## config.mk

```make
export PLATFORM = asap7
export DESIGN_NAME = quad_encoder_bank
export DESIGN_NICKNAME = d
export VERILOG_FILES = /design/src/rtl/enc_pkg.sv /design/src/rtl/quad_channel.sv /design/src/rtl/quad_encoder_bank.sv
export SDC_FILE = /design/constraint.sdc
export NUM_CORES = 2
export LEC_CHECK = 0
export BUFFER_PORTS_ARGS = -buffer_cell BUFx4_ASAP7_75t_R
export CORE_ASPECT_RATIO = 1.1
export CORE_UTILIZATION = 49
export CORNER = BC
export DETAILED_ROUTE_END_ITERATION = 12
export PLACE_DENSITY = 0.67
export SLEW_MARGIN = 20
export SYNTH_ARGS = -nofsm -noshare
export SYNTH_HDL_FRONTEND = slang
export SYNTH_SLANG_ARGS = --single-unit
```

## constraint.sdc

```tcl
# times in ps, capacitances in fF
create_clock -name clk -period 1670 [get_ports clk]
set_clock_uncertainty 20 [all_clocks]
set_input_delay 167 -clock clk [delete_from_list [all_inputs] [get_ports clk]]
set_output_delay 167 -clock clk [all_outputs]
set_load 1 [all_outputs]
```

## src/rtl/enc_pkg.sv

```systemverilog
// -----------------------------------------------------------------------------
// enc_pkg
// Shared definitions for the quadrature encoder bank:
//   - step_e      : result of decoding one accepted AB level change
//   - decode_step : (previous AB, new AB) -> step_e
//   - read-map helpers giving the shadow-register address layout
// No ports (package).
// -----------------------------------------------------------------------------
package enc_pkg;

    typedef enum logic [1:0] {
        STEP_NONE    = 2'd0,
        STEP_INC     = 2'd1,
        STEP_DEC     = 2'd2,
        STEP_ILLEGAL = 2'd3
    } step_e;

    // Read map: counts start at 0, velocities follow, then err word, then config word.
    localparam int unsigned MAP_CNT_BASE = 0;

    function automatic int unsigned map_vel_base(input int unsigned n_ch);
        return n_ch;
    endfunction

    function automatic int unsigned map_err_addr(input int unsigned n_ch);
        return 2 * n_ch;
    endfunction

    function automatic int unsigned map_cfg_addr(input int unsigned n_ch);
        return 2 * n_ch + 1;
    endfunction

    // Position of an AB level along the forward cycle 00->01->11->10.
    function automatic logic [1:0] gray_pos(input logic [1:0] ab);
        return {ab[1], ab[1] ^ ab[0]};
    endfunction

    // Position difference modulo 4: +1 forward, -1 (3) reverse, 2 means both bits flipped.
    function automatic step_e decode_step(input logic [1:0] prev_ab, input logic [1:0] ab);
        logic [1:0] d;
        d = gray_pos(ab) - gray_pos(prev_ab);
        case (d)
            2'd0:    return STEP_NONE;
            2'd1:    return STEP_INC;
            2'd3:    return STEP_DEC;
            default: return STEP_ILLEGAL;
        endcase
    endfunction

endpackage

```

## src/rtl/quad_channel.sv

```systemverilog
// -----------------------------------------------------------------------------
// quad_channel
// One encoder channel: 2-FF synchroniser, glitch filter, priming, x4 decode,
// signed wrapping counter and sticky illegal-transition flag.
// Ports:
//   clk      in   system clock
//   rst      in   asynchronous active-high reset
//   a_i/b_i  in   raw encoder pins (asynchronous)
//   clear_i  in   1-cycle pulse: zero count and flag, re-prime on current level
//   count_o  out  live signed count (CNT_W)
//   err_o    out  sticky illegal-transition flag
// -----------------------------------------------------------------------------
module quad_channel
    import enc_pkg::*;
#(
    parameter int CNT_W    = 32,
    parameter int FILT_LEN = 3
) (
    input  logic                    clk,
    input  logic                    rst,
    input  logic                    a_i,
    input  logic                    b_i,
    input  logic                    clear_i,
    output logic signed [CNT_W-1:0] count_o,
    output logic                    err_o
);

    localparam int RUN_W = $clog2(FILT_LEN + 1);
    localparam logic [RUN_W-1:0] RUN_FULL = RUN_W'(FILT_LEN);

    logic [1:0]             sync1_q, sync2_q;
    logic [1:0]             sv_q;          // marks sync stages holding real pin samples
    logic [1:0]             last_q, last_d;
    logic [RUN_W-1:0]       run_q, run_d;
    logic [1:0]             prev_q, prev_d;
    logic                   primed_q, primed_d;
    logic signed [CNT_W-1:0] count_q, count_d;
    logic                   err_q, err_d;
    logic                   accept;
    step_e                  step;

    always_ff @(posedge clk or posedge rst) begin
        if (rst) begin
            sync1_q  <= 2'b00;
            sync2_q  <= 2'b00;
            sv_q     <= 2'b00;
            last_q   <= 2'b00;
            run_q    <= '0;
            prev_q   <= 2'b00;
            primed_q <= 1'b0;
            count_q  <= '0;
            err_q    <= 1'b0;
        end else begin
            sync1_q  <= {a_i, b_i};
            sync2_q  <= sync1_q;
            sv_q     <= {sv_q[0], 1'b1};
            last_q   <= last_d;
            run_q    <= run_d;
            prev_q   <= prev_d;
            primed_q <= primed_d;
            count_q  <= count_d;
            err_q    <= err_d;
        end
    end

    always_comb begin
        last_d   = last_q;
        run_d    = run_q;
        accept   = 1'b0;
        prev_d   = prev_q;
        primed_d = primed_q;
        count_d  = count_q;
        err_d    = err_q;
        step     = decode_step(prev_q, sync2_q);

        // Samples taken before the synchroniser has filled after reset are
        // reset values, not pin levels, so they are ignored.
        if (sv_q[1]) begin
            last_d = sync2_q;
            if (sync2_q != last_q) begin
                run_d = RUN_W'(1);
            end else if (run_q != RUN_FULL) begin
                run_d = run_q + RUN_W'(1);
            end
            accept = (run_d == RUN_FULL) && ((run_q != RUN_FULL) || (sync2_q != last_q));
        end

        if (accept) begin
            prev_d = sync2_q;
            if (!primed_q) begin
                primed_d = 1'b1;
            end else begin
                case (step)
                    STEP_INC:     count_d = count_q + CNT_W'(1);
                    STEP_DEC:     count_d = count_q - CNT_W'(1);
                    STEP_ILLEGAL: err_d   = 1'b1;
                    default:      ;
                endcase
            end
        end

        // Restarting the filter run makes the current stable level re-accepted,
        // which re-primes the channel without needing pin movement.
        if (clear_i) begin
            run_d    = '0;
            primed_d = 1'b0;
            count_d  = '0;
            err_d    = 1'b0;
        end
    end

    assign count_o = count_q;
    assign err_o   = err_q;

endmodule

```

## src/rtl/quad_encoder_bank.sv

```systemverilog
// -----------------------------------------------------------------------------
// quad_encoder_bank
// N-channel quadrature decoder bank with periodic velocity sampling and a
// coherent shadow snapshot for address-mapped readout.
// Ports:
//   clk          in   system clock
//   reset        in   asynchronous active-high reset
//   enc_a/enc_b  in   raw encoder pins per channel
//   clear        in   per-channel pulse: zero count, velocity, reference, err
//   snap         in   copy live counts/velocities/err into shadows
//   rd_addr      in   shadow read address
//   rd_data      out  shadow word (combinational, sign-extended to 32)
//   err_flags    out  live sticky illegal-transition flags
//   sample_tick  out  1-cycle pulse in the cycle velocities are sampled
// -----------------------------------------------------------------------------
module quad_encoder_bank
    import enc_pkg::*;
#(
    parameter int N_CH       = 4,
    parameter int CNT_W      = 32,
    parameter int FILT_LEN   = 3,
    parameter int PERIOD_CYC = 500000,
    parameter int ADDR_W     = 8
) (
    input  logic              clk,
    input  logic              reset,
    input  logic [N_CH-1:0]   enc_a,
    input  logic [N_CH-1:0]   enc_b,
    input  logic [N_CH-1:0]   clear,
    input  logic              snap,
    input  logic [ADDR_W-1:0] rd_addr,
    output logic [31:0]       rd_data,
    output logic [N_CH-1:0]   err_flags,
    output logic              sample_tick
);

    localparam int PER_W = $clog2(PERIOD_CYC);
    localparam logic [PER_W-1:0] PER_LAST = PER_W'(PERIOD_CYC - 1);

    logic signed [CNT_W-1:0] cnt   [N_CH];
    logic signed [CNT_W-1:0] vel_q [N_CH];
    logic signed [CNT_W-1:0] vel_d [N_CH];
    logic signed [CNT_W-1:0] ref_q [N_CH];
    logic signed [CNT_W-1:0] ref_d [N_CH];
    logic signed [CNT_W-1:0] shc_q [N_CH];
    logic signed [CNT_W-1:0] shv_q [N_CH];
    logic [31:0]             shc32 [N_CH];
    logic [31:0]             shv32 [N_CH];
    logic [N_CH-1:0]         she_q;
    logic [N_CH-1:0]         err_live;
    logic [PER_W-1:0]        per_q, per_d;
    logic                    tick;

    for (genvar g = 0; g < N_CH; g++) begin : g_ch
        quad_channel #(
            .CNT_W    (CNT_W),
            .FILT_LEN (FILT_LEN)
        ) u_ch (
            .clk     (clk),
            .rst     (reset),
            .a_i     (enc_a[g]),
            .b_i     (enc_b[g]),
            .clear_i (clear[g]),
            .count_o (cnt[g]),
            .err_o   (err_live[g])
        );

        if (CNT_W >= 32) begin : g_trunc
            assign shc32[g] = shc_q[g][31:0];
            assign shv32[g] = shv_q[g][31:0];
        end else begin : g_sext
            assign shc32[g] = {{(32-CNT_W){shc_q[g][CNT_W-1]}}, shc_q[g]};
            assign shv32[g] = {{(32-CNT_W){shv_q[g][CNT_W-1]}}, shv_q[g]};
        end
    end

    assign tick  = (per_q == PER_LAST);
    assign per_d = tick ? '0 : per_q + PER_W'(1);

    always_comb begin
        for (int i = 0; i < N_CH; i++) begin
            vel_d[i] = vel_q[i];
            ref_d[i] = ref_q[i];
            if (clear[i]) begin
                vel_d[i] = '0;
                ref_d[i] = '0;
            end else if (tick) begin
                // Modular subtraction keeps the delta correct across count wrap.
                vel_d[i] = cnt[i] - ref_q[i];
                ref_d[i] = cnt[i];
            end
        end
    end

    always_ff @(posedge clk or posedge reset) begin
        if (reset) begin
            per_q <= '0;
            she_q <= '0;
            for (int i = 0; i < N_CH; i++) begin
                vel_q[i] <= '0;
                ref_q[i] <= '0;
                shc_q[i] <= '0;
                shv_q[i] <= '0;
            end
        end else begin
            per_q <= per_d;
            for (int i = 0; i < N_CH; i++) begin
                vel_q[i] <= vel_d[i];
                ref_q[i] <= ref_d[i];
            end
            // Shadows take the register values present this cycle, i.e. before
            // any count step or velocity sample landing on the same edge.
            if (snap) begin
                she_q <= err_live;
                for (int i = 0; i < N_CH; i++) begin
                    shc_q[i] <= cnt[i];
                    shv_q[i] <= vel_q[i];
                end
            end
        end
    end

    always_comb begin
        rd_data = 32'h0;
        for (int i = 0; i < N_CH; i++) begin
            if (rd_addr == ADDR_W'(MAP_CNT_BASE + i)) rd_data = shc32[i];
            if (rd_addr == ADDR_W'(map_vel_base(N_CH) + i)) rd_data = shv32[i];
        end
        if (rd_addr == ADDR_W'(map_err_addr(N_CH))) rd_data = 32'(she_q);
        if (rd_addr == ADDR_W'(map_cfg_addr(N_CH))) rd_data = {16'h0, 8'(N_CH), 8'(CNT_W)};
    end

    assign err_flags   = err_live;
    assign sample_tick = tick;

endmodule

```

## asap7_excerpts/config.mk

```make
# From asap7/config.mk (excerpt)
# The design's config.mk overrides what is set with ?=.
export DONT_USE_CELLS          = *x1p*_ASAP7* *xp*_ASAP7*
export DONT_USE_CELLS          += SDF* ICG*
export MIN_ROUTING_LAYER       ?= M2
export MIN_CLK_ROUTING_LAYER   ?= M4
export MAX_ROUTING_LAYER       ?= M7
```

## asap7_excerpts/tech.lef

```lef
# From asap7/lef/asap7_tech_1x_201209.lef (excerpt)
LAYER M1
  TYPE ROUTING ;
  DIRECTION VERTICAL ;
  PITCH 0.036 ;
  WIDTH 0.018 ;
END M1
LAYER M2
  TYPE ROUTING ;
  DIRECTION HORIZONTAL ;
  WIDTH 0.018 ;
  PITCH 0.045 0.036 ;
END M2
LAYER M3
  TYPE ROUTING ;
  DIRECTION VERTICAL ;
  PITCH 0.036 ;
  WIDTH 0.018 ;
END M3
LAYER M4
  TYPE ROUTING ;
  DIRECTION HORIZONTAL ;
  PITCH 0.048 ;
  WIDTH 0.024 ;
END M4
LAYER M5
  TYPE ROUTING ;
  DIRECTION VERTICAL ;
  PITCH 0.048 ;
  WIDTH 0.024 ;
END M5
LAYER M6
  TYPE ROUTING ;
  DIRECTION HORIZONTAL ;
  PITCH 0.064 ;
  WIDTH 0.032 ;
END M6
LAYER M7
  TYPE ROUTING ;
  DIRECTION VERTICAL ;
  PITCH 0.064 ;
  WIDTH 0.032 ;
  TYPE ROUTING ;
  DIRECTION VERTICAL ;
END M7
# From asap7/lef/asap7sc7p5t_28_R_1x_220121a.lef (excerpt)
SITE asap7sc7p5t
  CLASS CORE ;
  SIZE 0.054 BY 0.270 ;
END asap7sc7p5t
```

## asap7_excerpts/setRC.tcl

```tcl
# From asap7/setRC.tcl (excerpt)
# kohm/um and fF/um, for estimates until the routed wires are extracted.
set_layer_rc -layer M2 -resistance 4.62311E-02 -capacitance 1.84542E-01
set_layer_rc -layer M3 -resistance 3.63251E-02 -capacitance 1.53955E-01
set_layer_rc -layer M4 -resistance 2.03083E-02 -capacitance 1.89434E-01
set_layer_rc -layer M5 -resistance 1.93005E-02 -capacitance 1.71593E-01
set_layer_rc -layer M6 -resistance 1.18619E-02 -capacitance 1.76146E-01
set_layer_rc -layer M7 -resistance 1.25311E-02 -capacitance 1.47030E-01
set_wire_rc -signal -resistance 3.23151E-02 -capacitance 1.73323E-01
set_wire_rc -clock -resistance 5.13971E-02 -capacitance 1.44549E-01
```

## asap7_excerpts/cells.lib

```liberty
/* An excerpt, not the whole library; the values are those that the flow read. Cells: for some kinds
   of gate, the type with the most instances after synthesis. It also covers part of the worst setup
   path after layout. Some of that path's arcs have their delay table, with only the index points
   near the path's slews and loads. Of an arc's conditions, only those that set its delay on the
   path are kept. The other tables are samples, cut to their first index points. All files have the
   units and conditions of the first. Everything else is left out. */
/* asap7/lib/NLDM/asap7sc7p5t_AO_RVT_FF_nldm_211120.lib.gz */
library (asap7sc7p5t_AO_RVT_FF_nldm_211120) {
  delay_model : table_lookup;
  capacitive_load_unit (1,ff);
  leakage_power_unit : "1pW";
  time_unit : "1ps";
  voltage_unit : "1V";
  input_threshold_pct_fall : 50;
  input_threshold_pct_rise : 50;
  nom_temperature : 0;
  nom_voltage : 0.77;
  output_threshold_pct_fall : 50;
  output_threshold_pct_rise : 50;
  slew_lower_threshold_pct_fall : 10;
  slew_lower_threshold_pct_rise : 10;
  slew_upper_threshold_pct_fall : 90;
  slew_upper_threshold_pct_rise : 90;
  operating_conditions (PVT_0P77V_0C) {
    process : 1;
    temperature : 0;
    voltage : 0.77;
  }
  lu_table_template (delay_template_7x7_x1) {
    variable_1 : input_net_transition;
    variable_2 : total_output_net_capacitance;
  }
  cell (AO21x1_ASAP7_75t_R) {
    area : 0.08748;
    pin (Y) {
      direction : output;
      function : "(A1 * A2) + (B)";
      timing () {
        related_pin : "B";
        timing_sense : positive_unate;
        timing_type : combinational;
        when : "(!A1 * A2)";
        cell_fall (delay_template_7x7_x1) {
          index_1 ("5, 10");
          index_2 ("0.72, 1.44");
          values ( \
            "14.9859, 17.1689", \
            "16.1007, 18.2854" \
          );
        }
      }
    }
    pin (A1) {
      direction : input;
      capacitance : 0.620008;
    }
    pin (A2) {
      direction : input;
      capacitance : 0.634173;
    }
    pin (B) {
      direction : input;
      capacitance : 0.634463;
    }
  }
}
/* asap7/lib/NLDM/asap7sc7p5t_INVBUF_RVT_FF_nldm_220122.lib.gz */
library (asap7sc7p5t_INVBUF_RVT_FF_nldm_211120) {
  lu_table_template (delay_template_7x7_x1) {
    variable_1 : input_net_transition;
    variable_2 : total_output_net_capacitance;
  }
  cell (BUFx2_ASAP7_75t_R) {
    area : 0.0729;
    leakage_power () {
      value : 86.9786;
    }
    pin (Y) {
      direction : output;
      function : "A";
    }
    pin (A) {
      direction : input;
      capacitance : 0.577042;
    }
  }
  cell (BUFx4_ASAP7_75t_R) {
    area : 0.10206;
    pin (Y) {
      direction : output;
      function : "A";
      timing () {
        related_pin : "A";
        timing_sense : positive_unate;
        timing_type : combinational;
        cell_rise (delay_template_7x7_x1) {
          index_1 ("5, 10");
          index_2 ("2.88, 5.76");
          values ( \
            "17.9418, 20.6091", \
            "19.4929, 22.2241" \
          );
        }
      }
    }
    pin (A) {
      direction : input;
      capacitance : 0.581966;
    }
  }
  cell (INVx1_ASAP7_75t_R) {
    area : 0.04374;
    leakage_power () {
      value : 32.6162;
    }
    pin (Y) {
      direction : output;
      function : "!A";
      timing () {
        related_pin : "A";
        timing_sense : negative_unate;
        timing_type : combinational;
        cell_rise (delay_template_7x7_x1) {
          index_1 ("10, 20");
          index_2 ("0.72, 1.44, 2.88");
          values ( \
            "6.61307, 8.77241, 12.5882", \
            "8.68634, 11.5546, 16.0743" \
          );
        }
      }
    }
    pin (A) {
      direction : input;
      capacitance : 0.683716;
    }
  }
}
/* asap7/lib/NLDM/asap7sc7p5t_OA_RVT_FF_nldm_211120.lib.gz */
library (asap7sc7p5t_OA_RVT_FF_nldm_211120) {
  lu_table_template (delay_template_7x7_x1) {
    variable_1 : input_net_transition;
    variable_2 : total_output_net_capacitance;
  }
  cell (OA211x2_ASAP7_75t_R) {
    area : 0.11664;
    pin (Y) {
      direction : output;
      function : "(A1 * B * C) + (A2 * B * C)";
      timing () {
        related_pin : "C";
        timing_sense : positive_unate;
        timing_type : combinational;
        when : "(A1 * A2 * B)";
        cell_fall (delay_template_7x7_x1) {
          index_1 ("5, 10");
          index_2 ("1.44, 2.88");
          values ( \
            "27.1437, 30.0481", \
            "28.6706, 31.5883" \
          );
        }
      }
    }
    pin (A1) {
      direction : input;
      capacitance : 0.541166;
    }
    pin (A2) {
      direction : input;
      capacitance : 0.570419;
    }
    pin (B) {
      direction : input;
      capacitance : 0.437017;
    }
    pin (C) {
      direction : input;
      capacitance : 0.447261;
    }
  }
  cell (OA21x2_ASAP7_75t_R) {
    area : 0.10206;
    leakage_power () {
      value : 118.393;
    }
    pin (Y) {
      direction : output;
      function : "(A1 * B) + (A2 * B)";
    }
    pin (A1) {
      direction : input;
      capacitance : 0.618357;
    }
    pin (A2) {
      direction : input;
      capacitance : 0.64849;
    }
    pin (B) {
      direction : input;
      capacitance : 0.636321;
    }
  }
  cell (OA222x2_ASAP7_75t_R) {
    area : 0.17496;
    pin (Y) {
      direction : output;
      function : "(A1 * B1 * C1) + (A1 * B1 * C2) + (A1 * B2 * C1) + (A1 * B2 * C2) + (A2 * B1 * C1) + (A2 * B1 * C2) + (A2 * B2 * C1) + (A2 * B2 * C2)";
      timing () {
        related_pin : "C1";
        timing_sense : positive_unate;
        timing_type : combinational;
        when : "(A1 * A2 * B1 * B2 * !C2)";
        cell_fall (delay_template_7x7_x1) {
          index_1 ("80, 160");
          index_2 ("1.44, 2.88");
          values ( \
            "42.5585, 45.4349", \
            "55.1489, 58.3469" \
          );
        }
      }
    }
    pin (A1) {
      direction : input;
      capacitance : 0.652848;
    }
    pin (A2) {
      direction : input;
      capacitance : 0.609361;
    }
    pin (B1) {
      direction : input;
      capacitance : 0.608128;
    }
    pin (B2) {
      direction : input;
      capacitance : 0.56258;
    }
    pin (C1) {
      direction : input;
      capacitance : 0.611638;
    }
    pin (C2) {
      direction : input;
      capacitance : 0.578249;
    }
  }
}
/* asap7/lib/NLDM/asap7sc7p5t_SIMPLE_RVT_FF_nldm_211120.lib.gz */
library (asap7sc7p5t_SIMPLE_RVT_FF_nldm_250407) {
  lu_table_template (delay_template_7x7) {
    variable_1 : input_net_transition;
    variable_2 : total_output_net_capacitance;
  }
  cell (AND3x1_ASAP7_75t_R) {
    area : 0.08748;
    pin (Y) {
      direction : output;
      function : "(A * B * C)";
      timing () {
        related_pin : "B";
        timing_sense : positive_unate;
        timing_type : combinational;
        cell_fall (delay_template_7x7) {
          index_1 ("10, 20");
          index_2 ("0.72, 1.44");
          values ( \
            "12.4947, 14.4225", \
            "15.1641, 17.1399" \
          );
        }
      }
    }
    pin (A) {
      direction : input;
      capacitance : 0.653322;
    }
    pin (B) {
      direction : input;
      capacitance : 0.612447;
    }
    pin (C) {
      direction : input;
      capacitance : 0.645417;
    }
  }
  cell (NAND2x1_ASAP7_75t_R) {
    area : 0.08748;
    cell_leakage_power : 73.0228;
    leakage_power () {
      value : 73.0228;
    }
    pin (Y) {
      direction : output;
      function : "(!A) + (!B)";
    }
    pin (A) {
      direction : input;
      capacitance : 1.07898;
    }
    pin (B) {
      direction : input;
      capacitance : 1.08055;
    }
  }
  cell (OR3x1_ASAP7_75t_R) {
    area : 0.08748;
    pin (Y) {
      direction : output;
      function : "(A) + (B) + (C)";
      timing () {
        related_pin : "C";
        timing_sense : positive_unate;
        timing_type : combinational;
        cell_fall (delay_template_7x7) {
          index_1 ("5, 10, 20, 40, 80");
          index_2 ("0.72, 1.44, 2.88, 5.76, 11.52, 23.04, 46.08");
          values ( \
            "19.7481, 22.3152, 26.5745, 33.9556, 47.627, 74.3527, 127.546", \
            "20.6325, 23.1986, 27.4568, 34.8433, 48.5186, 75.2448, 128.466", \
            "22.3352, 24.8895, 29.1497, 36.5426, 50.231, 76.9363, 130.167", \
            "24.8863, 27.5249, 31.9081, 39.4055, 53.1461, 79.8719, 133.097", \
            "28.8688, 31.6153, 36.1276, 43.787, 57.6517, 84.5071, 137.781" \
          );
        }
      }
    }
    pin (A) {
      direction : input;
      capacitance : 0.653695;
    }
    pin (B) {
      direction : input;
      capacitance : 0.613187;
    }
    pin (C) {
      direction : input;
      capacitance : 0.646268;
    }
  }
}
/* asap7/lib/NLDM/asap7sc7p5t_SEQ_RVT_FF_nldm_220123.lib */
library (asap7sc7p5t_SEQ_RVT_FF_nldm_220123) {
  power_lut_template (passive_power_template_7x1) {
    variable_1 : input_transition_time;
  }
  cell (DFFASRHQNx1_ASAP7_75t_R) {
    area : 0.37908;
    leakage_power () {
      value : 190.671;
    }
    pin (QN) {
      direction : output;
      function : "IQN";
    }
    pin (CLK) {
      direction : input;
      capacitance : 0.503152;
      internal_power () {
        when : "(!D * !RESETN * !SETN * !QN)";
        rise_power (passive_power_template_7x1) {
          index_1 ("5, 10, 20");
          values ( \
            "0.3345, 0.32966, 0.324972" \
          );
        }
      }
    }
    pin (D) {
      direction : input;
      capacitance : 0.623429;
    }
    pin (RESETN) {
      direction : input;
      capacitance : 0.802909;
    }
    pin (SETN) {
      direction : input;
      capacitance : 1.16446;
    }
    ff (IQN,IQNN) {
      clear : "!SETN";
      clocked_on : "CLK";
      next_state : "!D";
      preset : "!RESETN";
    }
  }
}
```

## Cells and area after synthesis, for the excerpt's cell types

Cells by type:

| cell type | count | total area (sq um) |
|---|---|---|
| DFFASRHQNx1 | 713 | 270.284 |
| NAND2x1 | 588 | 51.438 |
| INVx1 | 554 | 24.232 |
| OA21x2 | 460 | 46.948 |
| BUFx2 | 368 | 26.827 |
| OA211x2 | 283 | 33.009 |
| AO21x1 | 204 | 17.846 |
| AND3x1 | 198 | 17.321 |
| OR3x1 | 94 | 8.223 |
| OA222x2 | 20 | 3.499 |
| types not in the excerpt (36) | 1596 | 199.163 |
| all cells | 5078 | 698.790 |

## Cell delays on the worst setup path of the routed design

Extracted parasitics: loads include the wires, and delays are computed at the effective capacitance, not at the whole load.

| start of the path | value |
|---|---|
| kind | input-to-output |
| arrival at the input port | 167.0 ps |

Arcs:

| cell type | arc | edge in and out | wire delay to the input (ps) | input slew (ps) | output load (fF) | arc delay (ps) |
|---|---|---|---|---|---|---|
| BUFx4 | A -> Y | fall -> fall | 0.0 | 0.1 | 0.66 | 15.5 |
| OR4x1 | D -> Y | fall -> fall | 0.0 | 6.6 | 5.90 | 41.1 |
| OR3x1 | C -> Y | fall -> fall | 0.9 | 36.8 | 2.36 | 29.8 |
| OR3x1 | C -> Y | fall -> fall | 0.1 | 17.5 | 27.46 | 78.4 |
| OA222x2 | C1 -> Y | fall -> fall | 13.5 | 157.9 | 0.86 | 53.5 |
| AND3x1 | B -> Y | fall -> fall | 0.1 | 12.3 | 0.84 | 13.4 |
| AO21x1 | B -> Y | fall -> fall | 0.0 | 8.6 | 0.63 | 15.5 |
| OA211x2 | C -> Y | fall -> fall | 0.0 | 8.4 | 2.20 | 29.6 |
| INVx1 | A -> Y | fall -> rise | 0.5 | 16.3 | 0.74 | 8.0 |
| BUFx4 | A -> Y | rise -> rise | 0.1 | 9.2 | 1.21 | 17.6 |

| at the end point | value |
|---|---|
| arrival | 485.0 ps |
| required time | 1483.0 ps |
| slack | 998.0 ps |

==> results.sh <==
export IMPL_synthFlopType="DFFASRHQNx1"
export IMPL_rsz0062_at_grt="false"
export IMPL_tightest_slew_ps=326.1
export IMPL_hold_depth=1
export IMPL_dieArea_um2=1581
export IMPL_wl_m4_um=1939
export IMPL_slowest_delay_ps=78
export IMPL_start_util_pct=49.29
export IMPL_drive_gt1_share_pct=31.85
export IMPL_yosysTopAreaCellShare_pct=38.68
export IMPL_final_max_slew_viol_count=18
export IMPL_syn2layout_area_growth_pct=6.107
export IMPL_reg2reg_setup_slack_ps=1095
export IMPL_firstDrtPassIters=5
export IMPL_die_width_um=38.01
export IMPL_cts_resized=0
export IMPL_drtAntennaViolNets=0
export IMPL_layout_commonest_cell="TIEHIx1"
export IMPL_fmax_mhz=1488
export IMPL_grt_pass1_vias=42440
export IMPL_preCtsSetupSlack_ps=1010
export IMPL_tns_ps=0
export IMPL_power_leakage_nw=421.3
export IMPL_dp_hpwl_um=12390
export IMPL_end_kind="primary output"
export IMPL_placed_area_um2=723.7
export IMPL_clk_latency_ps=80
export IMPL_cts_setup_buffers=0
export IMPL_wl_m2_um=6126
export IMPL_ys_ff_latch=713
export IMPL_ff2ff_path_depth=11
export IMPL_cp_start_kind="primary input"
export IMPL_regArea_um2=270.3
export IMPL_fillers=7375
export IMPL_routed_wl_um=17050
export IMPL_core_area_um2=1418
export IMPL_finalCritPeriodShare_pct=40.24
export IMPL_wire_per_inst_um=2.860
export IMPL_grt_pass1_wl_um=25200
export IMPL_synth_area_um2=698.8
export IMPL_cp_arrival_ps=485
export IMPL_finalNetCount=5598
export IMPL_avgSynthCellArea_um2=0.1376
export IMPL_synth_top_cell_by_area="DFFASRHQNx1"
export IMPL_crit_path_max_fanout=32
export IMPL_status="complete, but fails checks"
export IMPL_cts_buffers=39
export IMPL_stdcell_area_um2=741.5
export IMPL_via_per_inst=8.273
export IMPL_fin_util_pct=52.30
export IMPL_cp_data_required_time_ps=1483
export IMPL_rows=146
export IMPL_maxSlewHeadroom_pct=-1.898
export IMPL_setup_viol=0
export IMPL_vdd_drop_max_mv=0.9493
export IMPL_clockRootBuffer="BUFx8"
export IMPL_period_minus_slack_ps=672.0
export IMPL_cts_tree="built"
export IMPL_crit_chain="BUFx4 -> OR4x1 -> OR3x1 -> OR3x1 -> OA222x2 -> AND3x1 -> AO21x1 -> OA211x2 -> INVx1 -> BUFx4"
export IMPL_critPathKind="in -> out"
export IMPL_finalPower_w=0.001250
export IMPL_io_pin_count=60
export IMPL_async_reset_ff_share_pct=100.0
export IMPL_port_buffers=59
export IMPL_netlist_instances=5078
export IMPL_drc=0
export IMPL_cts_sinks=713
export IMPL_synth_cell_types=46
export IMPL_violations="slew limit"
export IMPL_routabilityCongestion=0.6611
export IMPL_netlist_top_cells_area="DFFASRHQNx1 39%, NAND2x1 7.4%, OA21x2 6.7%"
export IMPL_slowest_stage="OR3x1"
export IMPL_multi_input_area_um2=377.3
export IMPL_wl_m3_um=8708
export IMPL_htreeDepth=2
export IMPL_clockBufferDepth=3
export IMPL_hold_violations=0
export IMPL_die_y_um=41.61
export IMPL_mostFrequentLayoutCells="714 x TIEHIx1, 713 x DFFASRHQNx1, 587 x NAND2x1"
export IMPL_ctsHoldBuffers=0
export IMPL_drt_iter0_markers=1507
export IMPL_hold_class="reg -> reg"
export IMPL_vias=49320
export IMPL_power_density_nw_per_um2=1686
export IMPL_synth_seq_area_share_pct=38.68
export IMPL_grtUsageTotal_pct=12.58
export IMPL_clkSlewWorstSetupHoldPaths_ps=15
export IMPL_grt_max_degree=133
export IMPL_setup_ws_ps=998.0
export IMPL_grt_overflow_total=0
export IMPL_cap_violations=0
export IMPL_ys_warn_count=1
export IMPL_diodes=0
-- cell families (layout without fill, tap and decap cells) --
family	Yosys count	count (layout)	share of synthesized area [%]
other	1	714	0.006259
adder cells (fa/ha/maj)	77	77	1.550
XOR/XNOR	384	384	8.813
AND/OR/NAND/NOR	1550	1550	20.34
buffers and inverters	924	728	7.332
flip-flops	713	713	38.68
AO/OA/AOI/OAI	1429	1429	23.28
-- per-layer routing --
layer  up-vias  global-route usage [%]  share of wire [%]
M7           -                       0                  0
M6           0                  0.2751               0.28
M5          16                   1.319                1.3
M4         175                   3.676                 11
M3        3018                   26.48                 51
M2       28440                   29.68                 36
M1       17670                       -                  -
-- cell type report --
cell class                 count  share of cell area (%)
tie                          714                   4.212
clock inverter                15                  0.1770
clock buffer                  56                   1.998
inverter                     554                   3.276
sequential                   713                   36.45
multi-input combinational   3440                   50.88
tap                          366                   1.439
timing repair buffer         103                   1.561
-- per-stage QoR --
step           hold WS (ps)  instances
6_report              4.501       5961
5_1_grt               7.423       5961
4_1_cts               4.388       5956
3_5_place_dp          11.13       5885
3_3_place_gp          10.85       5885
2_1_floorplan         10.83       5791
-- registers in the layout, summed over array words and instances (netlist names) --
name                flops
g_ch.u_ch.prev_q        8
per_q                  19
vel_q                 128
g_ch.u_ch.sync2_q       8
shv32                 128
g_ch.u_ch.sync1_q       8
she_q                   4
g_ch.u_ch.err_o         4
g_ch.u_ch.sv_q          2
shc32                 128
ref_q                 128
g_ch.u_ch.primed_q      4
g_ch.u_ch.run_q         8
g_ch.u_ch.count_o     128
g_ch.u_ch.last_q        8
-- cells in the mapped netlist, types with 3 or more instances --
library cell / n
XNOR2x2: 292
OA211x2: 283
AO22x1: 31
OA22x2: 74
OA21x2: 460
AO32x1: 69
AO221x1: 19
AND5x1: 22
OR3x1: 94
AOI211x1: 10
OR2x2: 55
OR3x2: 6
INVx1: 554
DFFASRHQNx1: 713
AOI221x1: 5
OAI21x1: 58
AND4x1: 148
OR4x1: 47
OAI22x1: 43
AO211x2: 6
BUFx2: 368
NAND3x1: 13
NOR3x1: 14
AO222x2: 3
AND2x2: 230
NOR2x1: 103
AOI21x1: 120
AND3x1: 198
OA222x2: 20
MAJx2: 67
NAND2x1: 588
OR5x1: 26
AOI22x1: 14
AO31x2: 5
XOR2x2: 92
OA33x2: 3
AO21x1: 204
FAx1: 10
-- critical path: cells and delay by family --
kind	cells	cell delay, ps
simple gates	4	163
buf+inv	3	41
compound gates	3	99
-- power by group --
| group | switching (W) | leakage (nW) | internal (W) | total [W] |
|---|---|---|---|---|
| Clock | 0.000240 | 15.6 | 0.000253 | 0.000493 |
| Sequential | 0.0000259 | 75.2 | 0.000427 | 0.000453 |
| Combinational | 0.000175 | 330 | 0.000129 | 0.000304 |
-- worst paths after layout --
kind | from | end
max reg2reg | per_q[0] | vel_q[28]
max in group asynchronous | reset | g_ch[0].u_ch.count_o[14]
min in group asynchronous | reset | g_ch[2].u_ch.count_o[27]
max | rd_addr[5] | rd_data[5]
min reg2reg | g_ch[3].u_ch.sync1_q[1] | g_ch[3].u_ch.sync2_q[1]
min | g_ch[3].u_ch.sync1_q[1] | g_ch[3].u_ch.sync2_q[1]
Power figures use the tool's default switching activity.
